File: src/rtl/cal_pkg.sv
// Shared calendar constants and helpers: month numbers, month lengths,
// leap-year rule and binary-to-BCD split for the date display digits.
package cal_pkg;

  localparam logic [3:0] JAN = 4'd1;
  localparam logic [3:0] FEB = 4'd2;
  localparam logic [3:0] MAR = 4'd3;
  localparam logic [3:0] APR = 4'd4;
  localparam logic [3:0] MAY = 4'd5;
  localparam logic [3:0] JUN = 4'd6;
  localparam logic [3:0] JUL = 4'd7;
  localparam logic [3:0] AUG = 4'd8;
  localparam logic [3:0] SEP = 4'd9;
  localparam logic [3:0] OCT = 4'd10;
  localparam logic [3:0] NOV = 4'd11;
  localparam logic [3:0] DEC = 4'd12;

  localparam logic [4:0] DAYS_30  = 5'd30;
  localparam logic [4:0] DAYS_31  = 5'd31;
  localparam logic [4:0] FEB_LEAP = 5'd29;
  localparam logic [4:0] FEB_NORM = 5'd28;

  localparam logic [6:0] YEAR_MAX = 7'd99;

  // Bit positions inside the packed button vector.
  localparam int BTN_DAY_INC = 0;
  localparam int BTN_DAY_DEC = 1;
  localparam int BTN_MON_INC = 2;
  localparam int BTN_MON_DEC = 3;
  localparam int BTN_YR_INC  = 4;
  localparam int BTN_YR_DEC  = 5;
  localparam int BTN_COUNT   = 6;

  typedef enum logic [1:0] {
    ADJ_NONE,
    ADJ_DAY,
    ADJ_MONTH,
    ADJ_YEAR
  } adj_field_e;

  // Only 2000..2099 is representable, so year % 4 is the exact rule.
  function automatic logic is_leap(input logic [6:0] year);
    return (year[1:0] == 2'b00);
  endfunction

  function automatic logic [4:0] days_in_month(input logic [3:0] month, input logic leap);
    logic [4:0] dim;
    case (month)
      APR, JUN, SEP, NOV: dim = DAYS_30;
      FEB:                dim = leap ? FEB_LEAP : FEB_NORM;
      default:            dim = DAYS_31;
    endcase
    return dim;
  endfunction

  function automatic logic [7:0] to_bcd(input logic [6:0] value);
    logic [6:0] tens;
    logic [6:0] ones;
    tens = value / 7'd10;
    ones = value % 7'd10;
    return {tens[3:0], ones[3:0]};
  endfunction

endpackage

File: src/rtl/cal_btn_edge.sv
// Rising-edge detector for a vector of button levels. Reset loads the
// current levels so a button held through reset does not register a press.
module cal_btn_edge #(
  parameter int WIDTH = 1
) (
  input  logic             clk,
  input  logic             rst,
  input  logic [WIDTH-1:0] level,
  output logic [WIDTH-1:0] rise
);

  logic [WIDTH-1:0] prev;

  always_ff @(posedge clk) begin
    if (rst) begin
      prev <= level;
    end else begin
      prev <= level;
    end
  end

  assign rise = level & ~prev;

endmodule

File: src/rtl/calendar_counter.sv
// Day/month/year calendar advanced on the 23->0 hour rollover, with
// paused push-button adjustment and BCD digit outputs for the display mux.
module calendar_counter
  import cal_pkg::*;
#(
  parameter int INIT_DAY   = 1,
  parameter int INIT_MONTH = 1,
  parameter int INIT_YEAR  = 0
) (
  input  logic       clk_1hz,
  input  logic       date_reset,
  input  logic [4:0] hour_in,
  input  logic       date_pause,
  input  logic       day_inc,
  input  logic       day_dec,
  input  logic       mon_inc,
  input  logic       mon_dec,
  input  logic       yr_inc,
  input  logic       yr_dec,
  output logic [4:0] day_out,
  output logic [3:0] month_out,
  output logic [6:0] year_out,
  output logic       leap_year,
  output logic       midnight_pulse,
  output logic [3:0] day_1s,
  output logic [3:0] day_10s,
  output logic [3:0] mon_1s,
  output logic [3:0] mon_10s,
  output logic [3:0] yr_1s,
  output logic [3:0] yr_10s
);

  logic [4:0]           hour_prev;
  logic [BTN_COUNT-1:0] btn_level;
  logic [BTN_COUNT-1:0] rise;
  logic                 midnight;
  logic [4:0]           dim_cur;
  adj_field_e           adj_sel;
  logic [4:0]           day_n;
  logic [3:0]           month_n;
  logic [6:0]           year_n;
  logic [4:0]           dim_next;
  logic                 advance;

  assign btn_level = {yr_dec, yr_inc, mon_dec, mon_inc, day_dec, day_inc};

  cal_btn_edge #(
    .WIDTH(BTN_COUNT)
  ) u_btn_edge (
    .clk  (clk_1hz),
    .rst  (date_reset),
    .level(btn_level),
    .rise (rise)
  );

  assign leap_year = is_leap(year_out);
  assign dim_cur   = days_in_month(month_out, leap_year);
  assign midnight  = (hour_prev == 5'd23) && (hour_in == 5'd0);

  // A field with any edge claims the cycle, even if its inc and dec cancel.
  always_comb begin
    adj_sel = ADJ_NONE;
    if (date_pause) begin
      if (rise[BTN_YR_INC] || rise[BTN_YR_DEC]) begin
        adj_sel = ADJ_YEAR;
      end else if (rise[BTN_MON_INC] || rise[BTN_MON_DEC]) begin
        adj_sel = ADJ_MONTH;
      end else if (rise[BTN_DAY_INC] || rise[BTN_DAY_DEC]) begin
        adj_sel = ADJ_DAY;
      end
    end
  end

  always_comb begin
    day_n    = day_out;
    month_n  = month_out;
    year_n   = year_out;
    advance  = 1'b0;
    dim_next = DAYS_31;
    case (adj_sel)
      ADJ_YEAR: begin
        if (rise[BTN_YR_INC] && !rise[BTN_YR_DEC]) begin
          year_n = (year_out == YEAR_MAX) ? 7'd0 : year_out + 7'd1;
        end else if (rise[BTN_YR_DEC] && !rise[BTN_YR_INC]) begin
          year_n = (year_out == 7'd0) ? YEAR_MAX : year_out - 7'd1;
        end
      end
      ADJ_MONTH: begin
        if (rise[BTN_MON_INC] && !rise[BTN_MON_DEC]) begin
          month_n = (month_out == DEC) ? JAN : month_out + 4'd1;
        end else if (rise[BTN_MON_DEC] && !rise[BTN_MON_INC]) begin
          month_n = (month_out == JAN) ? DEC : month_out - 4'd1;
        end
      end
      ADJ_DAY: begin
        if (rise[BTN_DAY_INC] && !rise[BTN_DAY_DEC]) begin
          day_n = (day_out >= dim_cur) ? 5'd1 : day_out + 5'd1;
        end else if (rise[BTN_DAY_DEC] && !rise[BTN_DAY_INC]) begin
          day_n = (day_out <= 5'd1) ? dim_cur : day_out - 5'd1;
        end
      end
      default: begin
        if (!date_pause && midnight) begin
          advance = 1'b1;
          if (day_out < dim_cur) begin
            day_n = day_out + 5'd1;
          end else begin
            day_n = 5'd1;
            if (month_out == DEC) begin
              month_n = JAN;
              year_n  = (year_out == YEAR_MAX) ? 7'd0 : year_out + 7'd1;
            end else begin
              month_n = month_out + 4'd1;
            end
          end
        end
      end
    endcase
    // Month/year moves can leave the day past the end of the new month.
    dim_next = days_in_month(month_n, is_leap(year_n));
    if (day_n > dim_next) begin
      day_n = dim_next;
    end
  end

  always_ff @(posedge clk_1hz) begin
    if (date_reset) begin
      day_out        <= 5'(INIT_DAY);
      month_out      <= 4'(INIT_MONTH);
      year_out       <= 7'(INIT_YEAR);
      midnight_pulse <= 1'b0;
      hour_prev      <= hour_in;
    end else begin
      day_out        <= day_n;
      month_out      <= month_n;
      year_out       <= year_n;
      midnight_pulse <= advance;
      hour_prev      <= hour_in;
    end
  end

  assign {day_10s, day_1s} = to_bcd({2'b00, day_out});
  assign {mon_10s, mon_1s} = to_bcd({3'b000, month_out});
  assign {yr_10s, yr_1s}   = to_bcd(year_out);

endmodule

File: config.mk
export PLATFORM = ihp-sg13g2
export DESIGN_NAME = calendar_counter
export DESIGN_NICKNAME = d
export VERILOG_FILES = /design/src/rtl/cal_pkg.sv /design/src/rtl/cal_btn_edge.sv /design/src/rtl/calendar_counter.sv
export SDC_FILE = /design/constraint.sdc
export NUM_CORES = 1
export LEC_CHECK = 0
export ABC_AREA = 1
export BUFFER_PORTS_ARGS = -buffer_cell sg13g2_buf_2
export CAP_MARGIN = 15
export CORE_UTILIZATION = 50
export DETAILED_ROUTE_END_ITERATION = 10
export PLACE_DENSITY = 0.74
export SETUP_SLACK_MARGIN = 0.05
export SYNTH_ARGS = -nofsm -noshare
export SYNTH_HDL_FRONTEND = slang
export SYNTH_SLANG_ARGS = --single-unit
File: constraint.sdc
create_clock -name clk_1hz -period 1.8 [get_ports clk_1hz]
set_input_delay 0.36 -clock clk_1hz [delete_from_list [all_inputs] [get_ports clk_1hz]]
set_output_delay 0.36 -clock clk_1hz [all_outputs]
set_load 0.02 [all_outputs]
==> results.cfg, run 1 <==
[run_status]
status = complete, but fails checks
failed_checks = setup timing

[synthesis]
yosys_most_used_dff = dfrbpq_1
ys_seq_area_frac = 0.302
synth_xor_xnor_area_share = 0.0448
synth_register_bits = 28
ys_types = 30
synthMuxAreaShare = 0
synth_top_cell_area_share = 0.302
synth_simple_gate_area_frac = 0.424
yosys_warnings = 1
syn-cell-area_mm2 = 0.00454
synth_comb_area_leader = simple AND/OR/NAND/NOR gates
synthCells = 403
synth-compound-area-share = 0.129
synth_area_leader_cell = dfrbpq_1
leading_cell_types_by_total_area_after_synthesis = dfrbpq_1, nand2_1, nor2_1
synth.cells.most_frequent = nand2_1, nor2_1, inv_1
synthesis.area_per_instance_um2 = 11.3
post-synth-top-count-cell = nand2_1

[sta]
layout_worst_path_cycle_share = 1.08
post-route-worst-setup-slack_ns = -0.140
whs_ns = 0.242
hold_violation_total_from_the_final_report = 0
final_max_slew_viol_count = 0
rsz_0062_raised_after_global_routing = true
measured_slew_at_the_worst_slew_check_pin_ns = 0.252
max_slew_headroom = 0.900
timing.fmax_mhz = 515
finClkSkew_ns = 0.00586
setup_violations = 4
layout_min_cycle_time_ns = 1.94
number_of_max_fanout_violations_in_the_final_report = 0

[worst_hold_path]
min_path_cells = 1
hp-class = input port to flop
min-delay-start = yr_dec
hold_path_end = u_btn_edge.prev[5]

[cts]
tritoncts = done
tritoncts.num_buffers = 5
clk_pin_slew_worst_paths_ns = 0.06
cts_root_buffer = buf_4
h-tree-depth = 2
clock_tree.buffer_depth = 2
worstSkewPairLatency_ns = 0.21
cts_num_sinks = 28

[setup_path]
worst-path-stages = 15
cp_max_fo = 5
worst-endpoint-required_ns = 1.44
slowest_delay_ns = 0.22
worst_ep_arrival_time_ns = 1.58
cp-end-kind = output pin
timing.reg2reg.setup_slack_ns = 0.23
cp.buffers_inverters = 4
worst_path_most_repeated_cell = nand3_1
timing.rr.start = month_out[3]
startpoint = year_out[4]
critical-path-top-delay-family = simple AND/OR/NAND/NOR gates
startpoint_type = flop
critical_path.cell_chain = inv_4 > nand3_1 > nand3_1 > nand2_1 > nand2_2 > xnor2_1 > nor2_2 > nand2_1 > nand3_1 > nand3_1 > nand2_2 > nand2_2 > buf_1 > buf_2 > buf_8
reg2reg_to = day_out[0]
critical-path-slowest-cell = dfrbpq_2
worstSetupPathType = flop to output pin
worst_r2r_path_depth = 15

[placed_design]
placement.io_buffers = 50
place.gp.congestion = 0.508
post-dp-hpwl_um = 7730

[global_route]
first_pass_grt_wire_length_um = 15600
antenna_found_initial = 0
grt_pass1_vias = 2721
gr-usage-all-layers = 0.0782
grt_max_degree = 9
grt_remaining_overflow = 0

[flow_run]
maxCapViolations = 0

[floorplan]
die_w_um = 130
core_box_area_mm2 = 0.00858
well_tap_count = 0
initial_core_util = 0.529
ios = 56
dieArea_mm2 = 0.0170
die-height_um = 130
rows = 24

[routing]
dr_total_vias = 2787
wl_per_cell_um = 18.4
drt-initial-drc-count = 217
postRouteWirelength_um = 9820
drt-pass1-iter-count = 4
post-route-drc-count = 0
ant_nets = 0
via_per_inst = 5.21

[power]
switchingPower_mw = 0.447
leakagePower_nw = 202
power_frac_seq = 0.554
ir_drop_worst_case_vdd_mv = 3.81
power_switching_share = 0.276
clock_power_share = 0.164
power_density_mw_per_mm2 = 284
intPower_mw = 1.17
share_comb_of_total_power = 0.282

[layout]
synthToLayoutAreaGrowth_pct = 25.7
final-seq-area_mm2 = 0.00139
multi_input_comb_area_mm2 = 0.00275
final_nets = 548
final_core_util = 0.665
nFillCells = 488
layout_cell_share_with_drive_strength_beyond_1 = 0.221
antenna_cells = 0
-- power by group through the flow --
stage / Clock, mW / Combinational [mW] / Sequential (mW)
after global routing: 0.305 / 0.510 / 0.901
after CTS: 0.282 / 0.435 / 0.895
final: 0.266 / 0.458 / 0.898
after floorplan: 0 / 0.274 / 0.919
after global placement: 0 / 0.398 / 0.908
after detailed placement: 0 / 0.407 / 0.909
-- worst reg2reg max path: stages (launching register included) --
cell and delay (ns):
dfrbpq_2 0.23, nor2_2 0.13, nor2b_1 0.16, nor2b_2 0.05, nor2_1 0.08, nor3_2 0.08
buf_1 0.08, nand2_1 0.03, nand2_1 0.09, a21oi_2 0.13, nand2_2 0.07, nor2_2 0.09
nand3_1 0.09, nand2_1 0.06, nand2_1 0.06, nand2_1 0.03
-- layout by cell type (no fill, tap or decap), types with 7 or more instances in the layout --
master / synthesis / layout
a21oi_1: 34 / 33
buf_1: 9 / 51
buf_2: 0 / 52
dfrbpq_1: 28 / 20
dfrbpq_2: 0 / 8
inv_1: 45 / 45
inv_2: 9 / 7
nand2_1: 100 / 95
nand2_2: 13 / 18
nand2b_1: 15 / 14
nand3_1: 20 / 20
nor2_1: 53 / 50
nor2_2: 9 / 12
o21ai_1: 13 / 13
tiehi: 1 / 28
xnor2_1: 14 / 14
-- worst max path at each step --
stage	endpoint	slack, ns
4_1_cts	yr_1s[2]	-0.09
6_report	yr_10s[0]	-0.14
3_5_place_dp	day_out[0]	-0.01
3_3_place_gp	day_out[0]	0.05
5_1_grt	yr_1s[1]	-0.28
2_1_floorplan	yr_1s[1]	0.05
-- sequential cells by signal (all words and copies together), names as in the netlist --
| name | count |
|---|---|
| hour_prev | 5 |
| u_btn_edge.prev | 6 |
| midnight_pulse | 1 |
| month_out | 4 |
| year_out | 7 |
| day_out | 5 |
-- metal layers --
layer,share of wire,vias up,wire [um],track usage
Metal3,0.41,70,4070,0.116
Metal4,0.037,2,363,0.00329
Metal2,0.55,1200,5390,0.206
Metal1,-,1515,-,-
Metal5,0.00010,-,1,0
-- metrics by stage --
| step | power, mW | worst slack (ns) | cell area, um2 | setup TNS (ns) | cells |
|---|---|---|---|---|---|
| final | 1.62 | -0.140 | 5700 | -0.487 | 535 |
| after global routing | 1.72 | -0.277 | 5700 | -1.03 | 535 |
| after global placement | 1.31 | 0.0454 | 5270 | 0 | 495 |
| after detailed placement | 1.32 | -0.00966 | 5270 | -0.00966 | 495 |
| after floorplan | 1.19 | 0.0548 | 4780 | 0 | 434 |
| after CTS | 1.61 | -0.0876 | 5590 | -0.340 | 529 |
-- kinds of logic after synthesis --
kind of cell / after synthesis
AOI/OAI and AO/OA: 59
xor gates and xnor gates: 14
buffers and inverters: 66
DFF: 28
other: 2
and+or+nand+nor: 234
-- timing repair --
action	4_1_cts	5_1_grt
cloned	0	0
hold endpoints to repair	0	0
hold buffers	0	0
setup endpoints to repair	4	7
pin swaps	6	9
setup buffers	26	11
resized for setup	7	15
-- final cells by class --
class	count	area share
multi-input combinational	307	0.483
sequential	28	0.243
timing repair buffer	103	0.156
inverter	56	0.0595
tie	33	0.0420
clock buffer	8	0.0165
(Power assumes the default switching activity.)
==> run 2, diff against run 1 <==
BUFFER_PORTS_ARGS = -buffer_cell sg13g2_buf_4   (was -buffer_cell sg13g2_buf_2)
==> run 2 against run 1 <==
Effect of this change:
- the flow still finishes with violations (setup timing)
- sequential power about the same
- fmax is 1.9% lower
- count of clock-buffer cells in the layout did not move
- sequential cell count unchanged
- critical endpoint is now yr_1s[1]
- cell count up 1.9%
- critical path type unchanged
- worst setup slack worse by 0.037 ns
==> results.cfg, run 2 (synthesis results as in run 1) <==
[layout]
layout.cells.most_common_list = nand2_1, buf_1, buf_4
nFillCells = 458
largest_reg_flops = 7
reg.largest.list = year_out (7), u_btn_edge.prev (6)
mostFrequentLayoutCell = nand2_1
antenna_cells = 0
non_filler_cells_final = 545
final_nets = 558
max_flop_register = year_out
synthToLayoutAreaGrowth_pct = 33.5
layout_cell_share_with_drive_strength_beyond_1 = 0.226

[run_status]
status = complete, but fails checks
failed_checks = setup timing

[setup_path]
startpoint_type = flop
cp_max_fo = 4
slowest_delay_ns = 0.21
critical-path-slowest-cell = o21ai_1
worst_ep_arrival_time_ns = 1.62
worst-endpoint-required_ns = 1.44
cp.buffers_inverters = 4
worst_path_most_repeated_cell = nand2_2
critical-path-top-delay-family = simple AND/OR/NAND/NOR gates
worstSetupPathType = flop to output pin
cp-end-kind = output pin
critical_path.cell_chain = inv_2 > nand3_1 > o21ai_1 > inv_2 > buf_2 > nand2_2 > nand3_1 > nand2_1 > nand2_2 > nand2_2 > nand2_2 > xnor2_1 > buf_4

[sta]
hold_violation_total_from_the_final_report = 0
layout_worst_path_cycle_share = 1.10
number_of_max_fanout_violations_in_the_final_report = 0
max_slew_headroom = 0.897
measured_slew_at_the_worst_slew_check_pin_ns = 0.258
timing.fmax_mhz = 506
finClkSkew_ns = 0.00676
final_max_slew_viol_count = 0
layout_min_cycle_time_ns = 1.98
rsz_0062_raised_after_global_routing = true
setup_violations = 4
post-route-worst-setup-slack_ns = -0.177

[floorplan]
core_box_area_mm2 = 0.00858
die-height_um = 130
dieArea_mm2 = 0.0170
ios = 56
die_w_um = 130
well_tap_count = 0
rows = 24
initial_core_util = 0.529

[power]
power_density_mw_per_mm2 = 274
ir_drop_worst_case_vdd_mv = 4.28
fin_total_pwr_mw = 1.66
leakagePower_nw = 191

[cts]
tritoncts.num_buffers = 5
tritoncts = done
cts_num_sinks = 28
clk_pin_slew_worst_paths_ns = 0.06
clock_tree.buffer_depth = 2
h-tree-depth = 2
cts_root_buffer = buf_4
ctsHoldBuffers = 0
worstSkewPairLatency_ns = 0.20

[global_route]
antenna_found_initial = 0
gr-usage-all-layers = 0.0843
grt_max_degree = 9
grt_pass1_vias = 2854
grt_remaining_overflow = 0
first_pass_grt_wire_length_um = 16900

[placed_design]
dpl.cell_count = 500
place.gp.congestion = 0.507
placement.io_buffers = 50
post-dp-hpwl_um = 8020

[routing]
drt-pass1-iter-count = 4
ant_nets = 0
wl_per_cell_um = 18.9
via_per_inst = 5.19
postRouteWirelength_um = 10300
drt-initial-drc-count = 183
dr_total_vias = 2826
post-route-drc-count = 0

[flow_run]
maxCapViolations = 0

[worst_hold_path]
hp-class = input port to flop
run 2: final cells by class:
class                      count  area (um2)  area share
clock buffer                   8        94.3      0.0156
inverter                      56         343      0.0566
multi-input combinational    307        2770       0.457
sequential                    28        1380       0.228
tie                           33         240      0.0395
timing repair buffer         113        1230       0.203
run 2: timing repair:
| action | in CTS | in global routing |
|---|---|---|
| pin swaps | 8 | 14 |
| gates resized for setup | 6 | 21 |
| setup buffers | 37 | 14 |
| setup endpoints to repair | 4 | 8 |
run 2: path summary, 6_finish.rpt:
| path | start | end | slack (ns) | cells past startpoint |
|---|---|---|---|---|
| worst max-delay path | year_out[5] | yr_1s[1] | -0.18 | 13 |
| worst min-delay path | yr_inc | u_btn_edge.prev[4] | 0.24 | 1 |
| worst max register to register | month_out[2] | day_out[0] | 0.21 | 14 |
| worst min register to register | year_out[3] | year_out[3] | 0.44 | 2 |
run 2: routing by layer:
| metal | global-route usage | up-vias | part of all wire | routed length, um |
|---|---|---|---|---|
| Metal1 | - | 1542 | - | - |
| Metal2 | 0.218 | 1215 | 0.54 | 5590 |
| Metal3 | 0.125 | 67 | 0.42 | 4270 |
| Metal4 | 0.00685 | 2 | 0.040 | 414 |
| Metal5 | 0 | - | 0.00078 | 8 |
run 2: power by group:
part	switching (mW)	internal [mW]	total, mW
clock	0.140	0.122	0.262
combinational	0.285	0.220	0.505
sequential	0.0257	0.871	0.896
run 2: per-stage QoR:
stage	hold slack (ns)	setup TNS (ns)	instance area, um2	util	setup WS (ns)
floorplan	0.350	0	4780	-	0.0548
global placement	0.362	0	5580	0.651	0.0270
detailed placement	0.371	0	5580	0.651	0.0157
CTS	0.235	-0.435	5980	0.697	-0.106
global route	0.223	-1.14	6060	0.706	-0.314
finish	0.242	-0.616	6060	0.706	-0.177
==> run 3, diff against run 2 <==
ABC_AREA = default   (was 1)
GPL_TIMING_DRIVEN = 0   (was default)
PLACE_DENSITY = 0.73   (was 0.74)
==> run 3 against run 2 <==
Effect of this change:
- the flow still finishes with violations (setup timing)
- first-iteration DRC count increased by 14%
- synthesized cell count decreased by 0.74%
- via count increased by 18%
- largest cell class unchanged
- largest power group unchanged
==> results.cfg, run 3 <==
[routing]
dr_total_vias = 3336
post-route-drc-count = 0
postRouteWirelength_um = 12400
drt-initial-drc-count = 209
drt-pass1-iter-count = 4
ant_nets = 0
via_per_inst = 6.01
wl_per_cell_um = 22.4

[layout]
mostFrequentLayoutCell = buf_1
synthToLayoutAreaGrowth_pct = 38.0
non_filler_cells_final = 555
final_nets = 571
final_core_util = 0.725
antenna_cells = 0
layout_cell_share_with_drive_strength_beyond_1 = 0.214
reg.largest.list = year_out (7), u_btn_edge.prev (6)
layout.cells.most_common_list = buf_1, buf_4, nor2_1
max_flop_register = year_out
largest_reg_flops = 7

[global_route]
first_pass_grt_wire_length_um = 19500
grt_pass1_vias = 3274
grt_max_degree = 9
grt_remaining_overflow = 0
gr-usage-all-layers = 0.0933
antenna_found_initial = 0

[floorplan]
dieArea_mm2 = 0.0179
die_w_um = 134
die-height_um = 134
core_box_area_mm2 = 0.00930
well_tap_count = 0
ios = 56
rows = 25
initial_core_util = 0.526

[power]
ir_drop_worst_case_vdd_mv = 3.30
intPower_mw = 1.15
leakagePower_nw = 202
power_density_mw_per_mm2 = 227
share_comb_of_total_power = 0.268
switchingPower_mw = 0.379
power_frac_seq = 0.572
clock_power_share = 0.160
power_switching_share = 0.248

[synthesis]
synth.cells.most_frequent = nor2_1, o21ai_1, nand2_1
syn-cell-area_mm2 = 0.00489
synthesis.area_per_instance_um2 = 12.2
synth_area_leader_cell = dfrbpq_1
post-synth-top-count-cell = nor2_1
ys_types = 37
yosys_warnings = 1
ys_seq_area_frac = 0.281
synthCells = 400
yosys_most_used_dff = dfrbpq_1
leading_cell_types_by_total_area_after_synthesis = dfrbpq_1, o21ai_1, nor2_1
synth_register_bits = 28
synth_top_cell_area_share = 0.281

[sta]
final_max_slew_viol_count = 0
rsz_0062_raised_after_global_routing = true
hold_violation_total_from_the_final_report = 0
max_slew_headroom = 0.878
measured_slew_at_the_worst_slew_check_pin_ns = 0.306
whs_ns = 0.241
number_of_max_fanout_violations_in_the_final_report = 0
finClkSkew_ns = 0.00879
post-route-worst-setup-slack_ns = -0.00102
timing.fmax_mhz = 555
setup_violations = 1
layout_min_cycle_time_ns = 1.80
layout_worst_path_cycle_share = 1.00

[setup_path]
worst_ep_arrival_time_ns = 1.89
critical-path-slowest-cell = or4_1
cp_max_fo = 8
worst_r2r_path_depth = 12
critical_path.cell_chain = buf_16 > buf_8 > nand2b_1 > or4_1 > buf_8 > o21ai_1 > buf_2 > a221oi_1 > a21o_1 > buf_1 > or2_2 > nor4_2 > o21ai_1 > a21o_1
worst_setup_path_endpoint = day_out[0]
timing.reg2reg.setup_slack_ns = 0.05
timing.rr.start = hour_prev[3]
cp-end-kind = flop
worst-endpoint-required_ns = 1.89
worstSetupPathType = input port to flop
startpoint = date_pause
slowest_delay_ns = 0.23
startpoint_type = input port
reg2reg_to = day_out[0]

[flow_run]
maxCapViolations = 0

[cts]
cts_root_buffer = buf_4
clk_pin_slew_worst_paths_ns = 0.06
clock_tree.buffer_depth = 2
worstSkewPairLatency_ns = 0.20
h-tree-depth = 2
tritoncts.num_buffers = 5
tritoncts = done
ctsHoldBuffers = 0
cts_num_sinks = 28

[worst_hold_path]
hp-class = input port to flop
min_path_cells = 1

[run_status]
status = complete, but fails checks
failed_checks = setup timing

[placed_design]
placement.io_buffers = 48
preCtsSetupSlack_ns = -0.331
dpl.cell_count = 502
place.gp.congestion = 0.504
post-dp-hpwl_um = 9230
## run 3: cells by family after synthesis
group | Yosys count | share of synthesized area
and+or+nand+nor | 203 | 0.371
muxes | 1 | 0.00779
buffers and inverters | 55 | 0.0917
other | 2 | 0.00297
DFF | 28 | 0.281
xor gates and xnor gates | 11 | 0.0327
AOI/OAI and AO/OA | 100 | 0.214
## run 3: per-stage QoR
stage	setup TNS, ns	power [mW]	cell area [um2]
after global placement	-0.306	1.23	5840
after global routing	-0.0898	1.60	6750
after CTS	0	1.50	6360
after detailed placement	-0.801	1.25	6010
after floorplan	0	1.11	5150
final	-0.00102	1.53	6750
## run 3: metal layers
layer   track usage  part of all wire  wire length (um)
Metal5            0            0.0019                24
Metal4      0.00578             0.060               747
Metal3        0.160              0.47              5900
Metal2        0.214              0.46              5780
## run 3: cell type report
cell class,instances,area [um2]
multi-input combinational,315,3160
fill,477,2550
sequential,28,1380
timing repair buffer,120,1380
buffer,33,388
tie,33,240
inverter,21,122
clock buffer,5,72.6
## run 3: how the worst min path moves through the flow
stage,from,end
2_1_floorplan,hour_prev[3],midnight_pulse
3_5_place_dp,hour_prev[3],midnight_pulse
3_3_place_gp,hour_prev[3],midnight_pulse
5_1_grt,hour_in[0],hour_prev[0]
4_1_cts,hour_in[0],hour_prev[0]
6_report,hour_in[0],hour_prev[0]
## run 3: worst max-delay path: cells and delay by family
| kind | cells | cell delay (ns) |
|---|---|---|
| AND/OR/NAND/NOR | 4 | 0.60 |
| buffers and inverters | 5 | 0.45 |
| AO/OA/AOI/OAI | 5 | 0.49 |
## run 3: power by group through the flow
stage | clock [mW] | sequential (mW) | combinational [mW]
floorplan | 0 | 0.893 | 0.222
global placement | 0 | 0.886 | 0.343
detailed placement | 0 | 0.887 | 0.358
CTS | 0.252 | 0.875 | 0.374
global route | 0.275 | 0.877 | 0.445
finish | 0.244 | 0.875 | 0.410
## run 3: timing repair
action,4_1_cts,5_1_grt
endpoints found under the setup margin,7,12
resized for setup,20,42
setup buffers,21,28
pin swaps,12,27
gates cloned,0,0
